==> src/rtl/param_fifo.sv <==
// ---------------------------------------------------------------------------
// param_fifo -- single-clock parameterised synchronous FIFO
//
// Stores up to DEPTH words of WL bits in a circular buffer. Supports a
// registered read mode (FWFT=0, dout loads on an accepted read) and a
// first-word-fall-through mode (FWFT=1, head word shown combinationally).
// When the FIFO is full, a simultaneous read and write is accepted with
// Count unchanged. When it is empty, only the write of such a pair is
// accepted and the read is flagged as an underflow.
//
// Ports:
//   CLK         rising-edge clock
//   RST         asynchronous active-low reset
//   wReq / din  write request and write data
//   rReq        read request
//   clrErr      clears the sticky Overflow/Underflow flags
//   dout        read data
//   Full        Count == DEPTH
//   Empty       Count == 0
//   AlmostFull  Count >= AF_LVL
//   AlmostEmpty Count <= AE_LVL
//   Count       current occupancy
//   Overflow    sticky, a write was rejected
//   Underflow   sticky, a read was rejected
//   Error       combinational, a request is being rejected this cycle
// ---------------------------------------------------------------------------
module param_fifo #(
  parameter int WL     = 8,
  parameter int DEPTH  = 8,
  parameter int AF_LVL = DEPTH - 1,
  parameter int AE_LVL = 1,
  parameter int FWFT   = 0
) (
  input  logic                         CLK,
  input  logic                         RST,
  input  logic                         wReq,
  input  logic [WL-1:0]                din,
  input  logic                         rReq,
  input  logic                         clrErr,
  output logic [WL-1:0]                dout,
  output logic                         Full,
  output logic                         Empty,
  output logic                         AlmostFull,
  output logic                         AlmostEmpty,
  output logic [$clog2(DEPTH+1)-1:0]   Count,
  output logic                         Overflow,
  output logic                         Underflow,
  output logic                         Error
);

  localparam int CW = $clog2(DEPTH + 1);
  localparam int PW = $clog2(DEPTH);

  localparam logic [CW-1:0] DEPTH_C  = CW'(DEPTH);
  localparam logic [CW-1:0] AF_C     = CW'(AF_LVL);
  localparam logic [CW-1:0] AE_C     = CW'(AE_LVL);
  localparam logic [CW-1:0] ZERO_C   = {CW{1'b0}};
  localparam logic [CW-1:0] ONE_C    = CW'(1'b1);
  localparam logic [PW-1:0] LAST_PTR = PW'(DEPTH - 1);
  localparam logic [PW-1:0] PTR_ONE  = PW'(1'b1);

  // Reject illegal configurations at elaboration time.
  if (WL < 1 || WL > 64) begin : g_bad_wl
    $error("param_fifo: WL must be in 1..64");
  end
  if (DEPTH < 2 || DEPTH > 1024) begin : g_bad_depth
    $error("param_fifo: DEPTH must be in 2..1024");
  end
  if (AF_LVL > DEPTH || AE_LVL >= AF_LVL) begin : g_bad_levels
    $error("param_fifo: need AF_LVL <= DEPTH and AE_LVL < AF_LVL");
  end

  // Circular-buffer pointer advance; DEPTH need not be a power of two,
  // so the wrap is an explicit compare rather than natural overflow.
  function automatic logic [PW-1:0] next_ptr(input logic [PW-1:0] ptr);
    logic [PW-1:0] nxt;
    if (ptr == LAST_PTR) begin
      nxt = {PW{1'b0}};
    end else begin
      nxt = ptr + PTR_ONE;
    end
    return nxt;
  endfunction

  logic [WL-1:0] mem_r [DEPTH];
  logic [PW-1:0] wr_ptr_r;
  logic [PW-1:0] rd_ptr_r;
  logic [CW-1:0] count_r;
  logic          ovf_r;
  logic          unf_r;
  logic [WL-1:0] dout_r;

  logic          empty_s;
  logic          full_s;
  logic          r_acc_s;
  logic          w_acc_s;
  logic [WL-1:0] head_s;

  assign empty_s = (count_r == ZERO_C);
  assign full_s  = (count_r == DEPTH_C);
  assign head_s  = mem_r[rd_ptr_r];

  // Acceptance: a read needs data; a write needs space unless a read is
  // freeing a slot on the same edge.
  always_comb begin
    r_acc_s = 1'b0;
    w_acc_s = 1'b0;
    if (rReq && !empty_s) begin
      r_acc_s = 1'b1;
    end else begin
      r_acc_s = 1'b0;
    end
    if (wReq && (!full_s || r_acc_s)) begin
      w_acc_s = 1'b1;
    end else begin
      w_acc_s = 1'b0;
    end
  end

  // Storage write port; contents are deliberately left unreset.
  always_ff @(posedge CLK) begin
    if (w_acc_s) begin
      mem_r[wr_ptr_r] <= din;
    end
  end

  // Pointers and occupancy.
  always_ff @(posedge CLK or negedge RST) begin
    if (!RST) begin
      wr_ptr_r <= {PW{1'b0}};
      rd_ptr_r <= {PW{1'b0}};
      count_r  <= ZERO_C;
    end else begin
      if (w_acc_s) begin
        wr_ptr_r <= next_ptr(wr_ptr_r);
      end
      if (r_acc_s) begin
        rd_ptr_r <= next_ptr(rd_ptr_r);
      end
      case ({w_acc_s, r_acc_s})
        2'b10:   count_r <= count_r + ONE_C;
        2'b01:   count_r <= count_r - ONE_C;
        default: count_r <= count_r;
      endcase
    end
  end

  // Read-data register: captures the head word on every accepted read.
  // In FWFT mode it doubles as the "last value presented" while empty.
  always_ff @(posedge CLK or negedge RST) begin
    if (!RST) begin
      dout_r <= {WL{1'b0}};
    end else if (r_acc_s) begin
      dout_r <= head_s;
    end
  end

  // Sticky error flags; a new event in the clearing cycle wins.
  always_ff @(posedge CLK or negedge RST) begin
    if (!RST) begin
      ovf_r <= 1'b0;
      unf_r <= 1'b0;
    end else begin
      ovf_r <= (wReq & ~w_acc_s) | (ovf_r & ~clrErr);
      unf_r <= (rReq & ~r_acc_s) | (unf_r & ~clrErr);
    end
  end

  if (FWFT != 0) begin : g_fwft
    assign dout = empty_s ? dout_r : head_s;
  end else begin : g_reg
    assign dout = dout_r;
  end

  assign Full        = full_s;
  assign Empty       = empty_s;
  assign AlmostFull  = (count_r >= AF_C);
  assign AlmostEmpty = (count_r <= AE_C);
  assign Count       = count_r;
  assign Overflow    = ovf_r;
  assign Underflow   = unf_r;
  assign Error       = (wReq & ~w_acc_s) | (rReq & ~r_acc_s);

endmodule

==> config.mk <==
export PLATFORM = ihp-sg13g2
export DESIGN_NAME = param_fifo
export DESIGN_NICKNAME = d
export VERILOG_FILES = /design/src/rtl/param_fifo.sv
export SDC_FILE = /design/constraint.sdc
export NUM_CORES = 1
export LEC_CHECK = 0
export ABC_AREA = 1
export ABC_CLOCK_PERIOD_IN_PS = 1310
export BUFFER_PORTS_ARGS = -buffer_cell sg13g2_buf_2
export CAP_MARGIN = 20
export CORE_UTILIZATION = 45
export CTS_BUF_LIST = sg13g2_buf_8
export CTS_CLUSTER_SIZE = 7
export DETAILED_ROUTE_END_ITERATION = 8
export HOLD_SLACK_MARGIN = 0.02
export SLEW_MARGIN = 20
export SYNTH_ARGS = -nofsm -noshare
export SYNTH_HDL_FRONTEND = slang
export SYNTH_SLANG_ARGS = --single-unit
==> constraint.sdc <==
create_clock -name CLK -period 1.31 [get_ports CLK]
set_input_delay 0.0655 -clock CLK [delete_from_list [all_inputs] [get_ports CLK]]
set_output_delay 0.0655 -clock CLK [all_outputs]
set_load 0.05 [all_outputs]
==> results of run 1 <==
-- what timing repair did --
item	in CTS	in global routing
setup endpoints to repair	21	40
cloned	0	0
gates resized for setup	0	3
setup buffers	5	5
pin swaps	5	3
endpoints found under the hold margin	1	0
hold buffers	1	0
-- cell usage after synthesis, drive strengths merged --
cell type	count
tiehi	1
xor2	1
nand3	47
inv	35
xnor2	8
o21ai	23
nor2	16
a21oi	18
nand4	1
nor3	2
a22oi	9
nand2	176
nand2b	32
nor4	6
buf	21
dfrbpq	84
-- routing by layer --
metal | vias up | routed length (µm) | track usage
Metal1 | 1821 | - | -
Metal2 | 1564 | 6880 | 0.180
Metal3 | 83 | 6600 | 0.127
Metal4 | 4 | 509 | 0.000342
Metal5 | - | 106 | 0.00189
-- path summary, 6_finish.rpt --
check / to / startpoint / cells past startpoint
min reg2reg: mem_r[1][6] / mem_r[1][6] / 2
max: Error / Count[1] / 6
max in group asynchronous: rd_ptr_r[2] / RST / 2
max reg2reg: mem_r[0][0] / Count[1] / 8
min: Underflow / rReq / 3
min in group asynchronous: Count[2] / RST / 1
-- power by group --
part | switching (µW) | total, µW | internal [µW]
clock network | 677 | 1650 | 972
registers | 421 | 5500 | 5080
logic | 1950 | 3150 | 1200
-- cell type report --
type	instances	share of cell area
Sequential cell	84	0.463
Clock buffer	17	0.0451
Timing Repair Buffer	73	0.0839
Inverter	35	0.0216
Clock inverter	12	0.00735
Tie cell	64	0.0523
Multi-Input combinational cell	339	0.327
-- kinds of logic after synthesis --
kind of cell              Yosys count
AOI/OAI and AO/OA                  50
xor gates and xnor gates            9
buffers and inverters              56
DFF                                84
other                               1
and+or+nand+nor                   280
-- registers in the layout (all words and copies together), names as in the netlist --
name and count:
dout 8, rd_ptr_r 3, wr_ptr_r 3, mem_r 64, Overflow 1, Count 4, Underflow 1
-- through the flow --
step                      total power, µW  cell area [µm²]  hold slack [ns]
final                               10300             8890           0.0526
after global routing                10900             8890           0.0653
after detailed placement             8590             8220            0.228
after global placement               8520             8220            0.220
after floorplan                      7680             7910            0.147
after CTS                           10300             8830           0.0422
-- worst register-to-register path: cells and delay by family, from the launching register on --
kind / cells / stage delay (ns)
buffers and inverters: 2 / 0.33
flip-flops: 1 / 0.21
AND/OR/NAND/NOR: 6 / 0.57
==> out/qor.yml, run 1 <==
outcome:
  status: "complete, but fails checks"
  violations: "fanout limit"
route:
  wl_per_cell_um: 22.6
  wl_mm: 14.1
  drt_iter0_markers: 182
  viasPerCell: 5.56
  vias: 3472
  ant_nets: 0
  drc_errors: 0
  drt_first_pass_iters: 4
critical_path:
  critPathKind: "reg2out"
  critPathCaptureType: "primary output"
  required_ns: 1.24
  critPathArrivalTime_ns: 1.17
  setup.worst_path.start_class: "flip-flop"
  crit_family: "buffers and inverters"
  path_buf_inv: 3
  rrSetupSlack_ns: 0.09
  path_cells: "nor2_2 > nand4_1 > buf_1 > buf_1 > o21ai_1 > buf_4"
  max_stage_delay_ns: 0.21
  cp_slowest_cell: "dfrbpq_1"
  worstPathMaxFanout: 5
  crit_path_frequent_cell: "buf_1"
timing:
  fin_tns_setup_ns: 0
  period_share: 0.945
  slew_violations: 0
  finalWorstSetupSlack_ns: 0.0717
  rsz0062_at_grt: "true"
  tightest_slew_ns: 0.238
  clock.fmax_mhz: 808
  maxSlewHeadroom: 0.905
  clock_skew_ns: 0.00753
  finalCriticalPeriod_ns: 1.24
  finalSetupViolations: 0
  drv_fanout: 1
  hold_viol: 0
logic_synthesis:
  syn_avg_cell_area_um2: 15.5
  yosys-top-cells-area: "dfrbpq_1 (55%), nand2_1 (17%), nand3_1 (5.7%)"
  synth_mux_area_frac: 0
  synth.top_cell.area_share: 0.552
  synth_xor_area_frac: 0.0175
  synth_comb_area_leader: "simple AND/OR/NAND/NOR gates"
  synth_warnings: 1
  synthCells: 480
  synthSimpleGateAreaFrac: 0.309
  syn_area_um2: 7450
  synth.largest_area_cell: "dfrbpq_1"
  synth-seq-cells: 84
  yosysSeqAreaShare: 0.552
  synth-compound-area-share: 0.0630
  synth_cell_types: 24
pwr:
  ir_drop_mv: 21.2
  p_per_area_nw_per_um2: 1160
  p_leak_uw: 0.477
die:
  dieArea_um2: 26800
  taps: 0
  num_rows: 33
  num_io_pins: 32
  start_util: 0.466
  dieHeight_um: 164
  die_w_um: 164
  coreArea_um2: 16000
worst_hold_path:
  min_path_type: "in2reg"
clock_network:
  cts_tree: "built"
  root_buffer: "buf_8"
  clock_latency_ns: 0.23
  cts_made_buffers: 17
  cts_htree_levels: 4
  cts_buffer_depth: 2
  clk_pin_slew_ns: 0.03
  cts.sinks: 84
global_routing:
  grt_max_degree: 17
  grt_remaining_overflow: 0
  grt_antenna_before_repair: 0
  grt_first_pass_wirelength_mm: 22.6
  grt_pass1_vias: 3575
  grt_usage: 0.0760
layout:
  final_common_cell: "nand2_1"
  multi_input_area_um2: 2900
  area_growth_syn_to_layout_pct: 19.2
  fin_util: 0.556
  seqCellArea_um2: 4120
  num-nets-final: 627
  fin_cells: 624
  fillCellCount: 935
  mostFrequentLayoutCells: "nand2_1 (173), dfrbpq_1 (84), tiehi (64), nand3_1 (47), inv_1 (46)"
  drive_above_1_share: 0.123
  antenna-diode-count: 0
job:
  cap_violations: 0
place:
  dp_hpwl_mm: 10.5
  gp_congestion: 0.462
  dp_slack_ns: -0.0216
  portBuffers: 31
  dp.cells: 584
Note: power is estimated with default switching activity, not from simulation.
==> run 2: changes to the inputs <==
--- a/config.mk
+++ b/config.mk
@@ -5,10 +5,10 @@
 export SDC_FILE = /design/constraint.sdc
 export NUM_CORES = 1
 export LEC_CHECK = 0
-export ABC_AREA = 1
 export ABC_CLOCK_PERIOD_IN_PS = 1310
 export BUFFER_PORTS_ARGS = -buffer_cell sg13g2_buf_2
 export CAP_MARGIN = 20
+export CORE_ASPECT_RATIO = 1.5
 export CORE_UTILIZATION = 45
 export CTS_BUF_LIST = sg13g2_buf_8
 export CTS_CLUSTER_SIZE = 7
==> run 2 against run 1 <==
  * The flow still finishes with violations (fanout limit)
  * Sequential power up 4.0%
  * Via count shrank 28%
  * Clock power barely moved
  * Synthesized cell count decreased by 39%
  * Register-to-register slack gained 0.05 ns
  * Highest routed layer is now Metal4
==> out/qor.yml, run 2 <==
layout:
  mostFrequentLayoutCells: "mux2_1 (104), dfrbpq_1 (81), tiehi (64), buf_2 (36), buf_1 (27)"
  largest_reg_flops: 64  # unchanged
  area_growth_syn_to_layout_pct: 17.9
  top_register: "mem_r"
  multi_input_area_um2: 2880  # -0.69%
  antenna-diode-count: 0  # unchanged
  num-nets-final: 435  # -31%
  drive_above_1_share: 0.157  # +0.0340
  fin_util: 0.549  # -0.00648
  seqCellArea_um2: 4120  # +0.13%
  fillCellCount: 846  # -9.5%
  final_common_cell: "mux2_1"
  stdcell_area_um2: 8610  # -3.1%
place:
  dp_slack_ns: 0.144  # +0.165 ns
  gp_congestion: 0.452  # -2.1%
  place_area_um2: 8140  # -0.97%
  portBuffers: 31  # unchanged
  dp_hpwl_mm: 8.78  # -16%
timing:
  clock.fmax_mhz: 856  # +6.1%
  rsz0062_at_grt: "false"
  hold_viol: 0  # unchanged
  fin_tns_setup_ns: 0  # unchanged
  period_share: 0.891  # -0.0540
  hold-worst-slack_ns: 0.0362  # -0.0164 ns
  drv_fanout: 1  # unchanged
  tightest_slew_ns: 0.354  # +0.116 ns
  finalCriticalPeriod_ns: 1.17  # -0.0708 ns
  finalWorstSetupSlack_ns: 0.142  # +0.0708 ns
  slew_violations: 0  # unchanged
  finalSetupViolations: 0  # unchanged
  clock_skew_ns: 0.00312  # -0.00441 ns
  maxSlewHeadroom: 0.859  # -0.0464
route:
  ant_nets: 0  # unchanged
  wl_mm: 12.1  # -14%
  drt_first_pass_iters: 4  # unchanged
  wl_per_cell_um: 28.0  # +24%
  viasPerCell: 5.75  # +3.3%
  vias: 2483  # -28%
  drt_iter0_markers: 128  # -30%
  drc_errors: 0  # unchanged
die:
  coreArea_um2: 15700  # -1.9%
  dieArea_um2: 26600  # -0.89%
  num_io_pins: 32  # unchanged
  taps: 0  # unchanged
  dieHeight_um: 191  # +17%
  die_w_um: 139  # -15%
  num_rows: 40  # +21%
  start_util: 0.466  # about the same
critical_path:
  worstPathMaxFanout: 8  # +3
  required_ns: 1.42  # +0.18 ns
  startpoint: "Count[1]"
  critPathArrivalTime_ns: 1.28  # +0.11 ns
  critPathKind: "reg2reg"
  critPathCaptureType: "flip-flop"
  setup.worst_path.start_class: "flip-flop"
  reg2reg_from: "Count[1]"
logic_synthesis:
  synth_warnings: 1  # unchanged
  yosysSeqAreaShare: 0.563  # +0.0112
  synth.top_cell.area_share: 0.563  # +0.0112
  ys.flop_type: "dfrbpq_1"
  syn_avg_cell_area_um2: 25.1  # +62%
  synth_most_common_cell: "mux2_1"
  synth.largest_area_cell: "dfrbpq_1"
  syn_area_um2: 7300  # -2.0%
  synth_cell_types: 28  # +17%
  yosys-top-cells-area: "dfrbpq_1 (56%), mux2_1 (26%), mux4_1 (4.2%)"
  synth_common_cells: "mux2_1 (104), dfrbpq_1 (84), buf_4 (10)"
  synth-seq-cells: 84  # unchanged
  synthCells: 291  # -39%
clock_network:
  cts.sinks: 84  # unchanged
  cts_hold_buffers: 0  # -1
  cts_htree_levels: 4  # unchanged
  cts_buffer_depth: 2  # unchanged
  cts_tree: "built"
  cts_made_buffers: 17  # unchanged
  post_cts_resized: 0  # unchanged
  root_buffer: "buf_8"
  postCtsSetupBuffers: 0  # -5
  clk_pin_slew_ns: 0.03  # about the same
  clock_latency_ns: 0.23  # about the same
outcome:
  violations: "fanout limit"
  status: "complete, but fails checks"
pwr:
  ir_drop_mv: 7.40  # -65%
  p_leak_uw: 0.494  # +3.4%
  p_per_area_nw_per_um2: 1240  # +7.4%
global_routing:
  grt_pass1_vias: 2709  # -24%
  grt_max_degree: 17  # unchanged
  grt_first_pass_wirelength_mm: 18.9  # -16%
  grt_usage: 0.0667  # -0.00928
  grt_remaining_overflow: 0  # unchanged
  grt_antenna_before_repair: 0  # unchanged
worst_hold_path:
  min_path_type: "in2async"
job:
  cap_violations: 0  # unchanged
run 2: area by class of cell:
| class | instances | area share |
|---|---|---|
| clock buffer | 17 | 0.0466 |
| clock inverter | 12 | 0.00759 |
| inverter | 5 | 0.00316 |
| multi-input combinational | 180 | 0.335 |
| sequential | 84 | 0.479 |
| tie | 64 | 0.0539 |
| timing repair buffer | 70 | 0.0756 |
run 2: cell families after synthesis:
group / count (synthesis) / share of synthesized area
other: 1 / 0.000994
flip-flops: 84 / 0.563
XOR/XNOR: 6 / 0.0119
AND/OR/NAND/NOR: 45 / 0.0566
AO/OA/AOI/OAI: 16 / 0.0206
buffers and inverters: 26 / 0.0435
multiplexers: 113 / 0.303
run 2: through the flow:
stage          cells  total power, µW
5_1_grt          432            11200
3_3_place_gp     403             9080
3_5_place_dp     403             9150
4_1_cts          432            10800
2_1_floorplan    354             8370
6_report         432            10700
run 2: where the power goes:
part	switching, µW	internal, µW
registers	493	5220
clock network	674	972
logic	1410	1950
total	2570	8150
run 2: path summary, 6_finish.rpt:
| check | endpoint | cells past startpoint | slack, ns |
|---|---|---|---|
| min reg2reg | Underflow | 2 | 0.30 |
| max | mem_r[6][0] | 6 | 0.14 |
| max in group asynchronous | dout[1] | 2 | 0.98 |
| min | Count[2] | 1 | 0.04 |
| max reg2reg | mem_r[6][0] | 6 | 0.14 |
| min in group CLK | Underflow | 3 | 0.04 |
run 2: per-layer routing:
layer / vias to the layer above / global-route usage / routed length, µm
Metal5: - / 0 / 0
Metal1: 1341 / - / -
Metal3: 39 / 0.0993 / 5130
Metal4: 0 / 0 / 203
Metal2: 1103 / 0.177 / 6760
run 2: critical path, cell delays in order (launching register included):
cell	delay, ns
dfrbpq_2	0.19
nor2_2	0.08
nand4_1	0.16
buf_1	0.17
nand4_1	0.09
buf_1	0.17
mux2_1	0.19
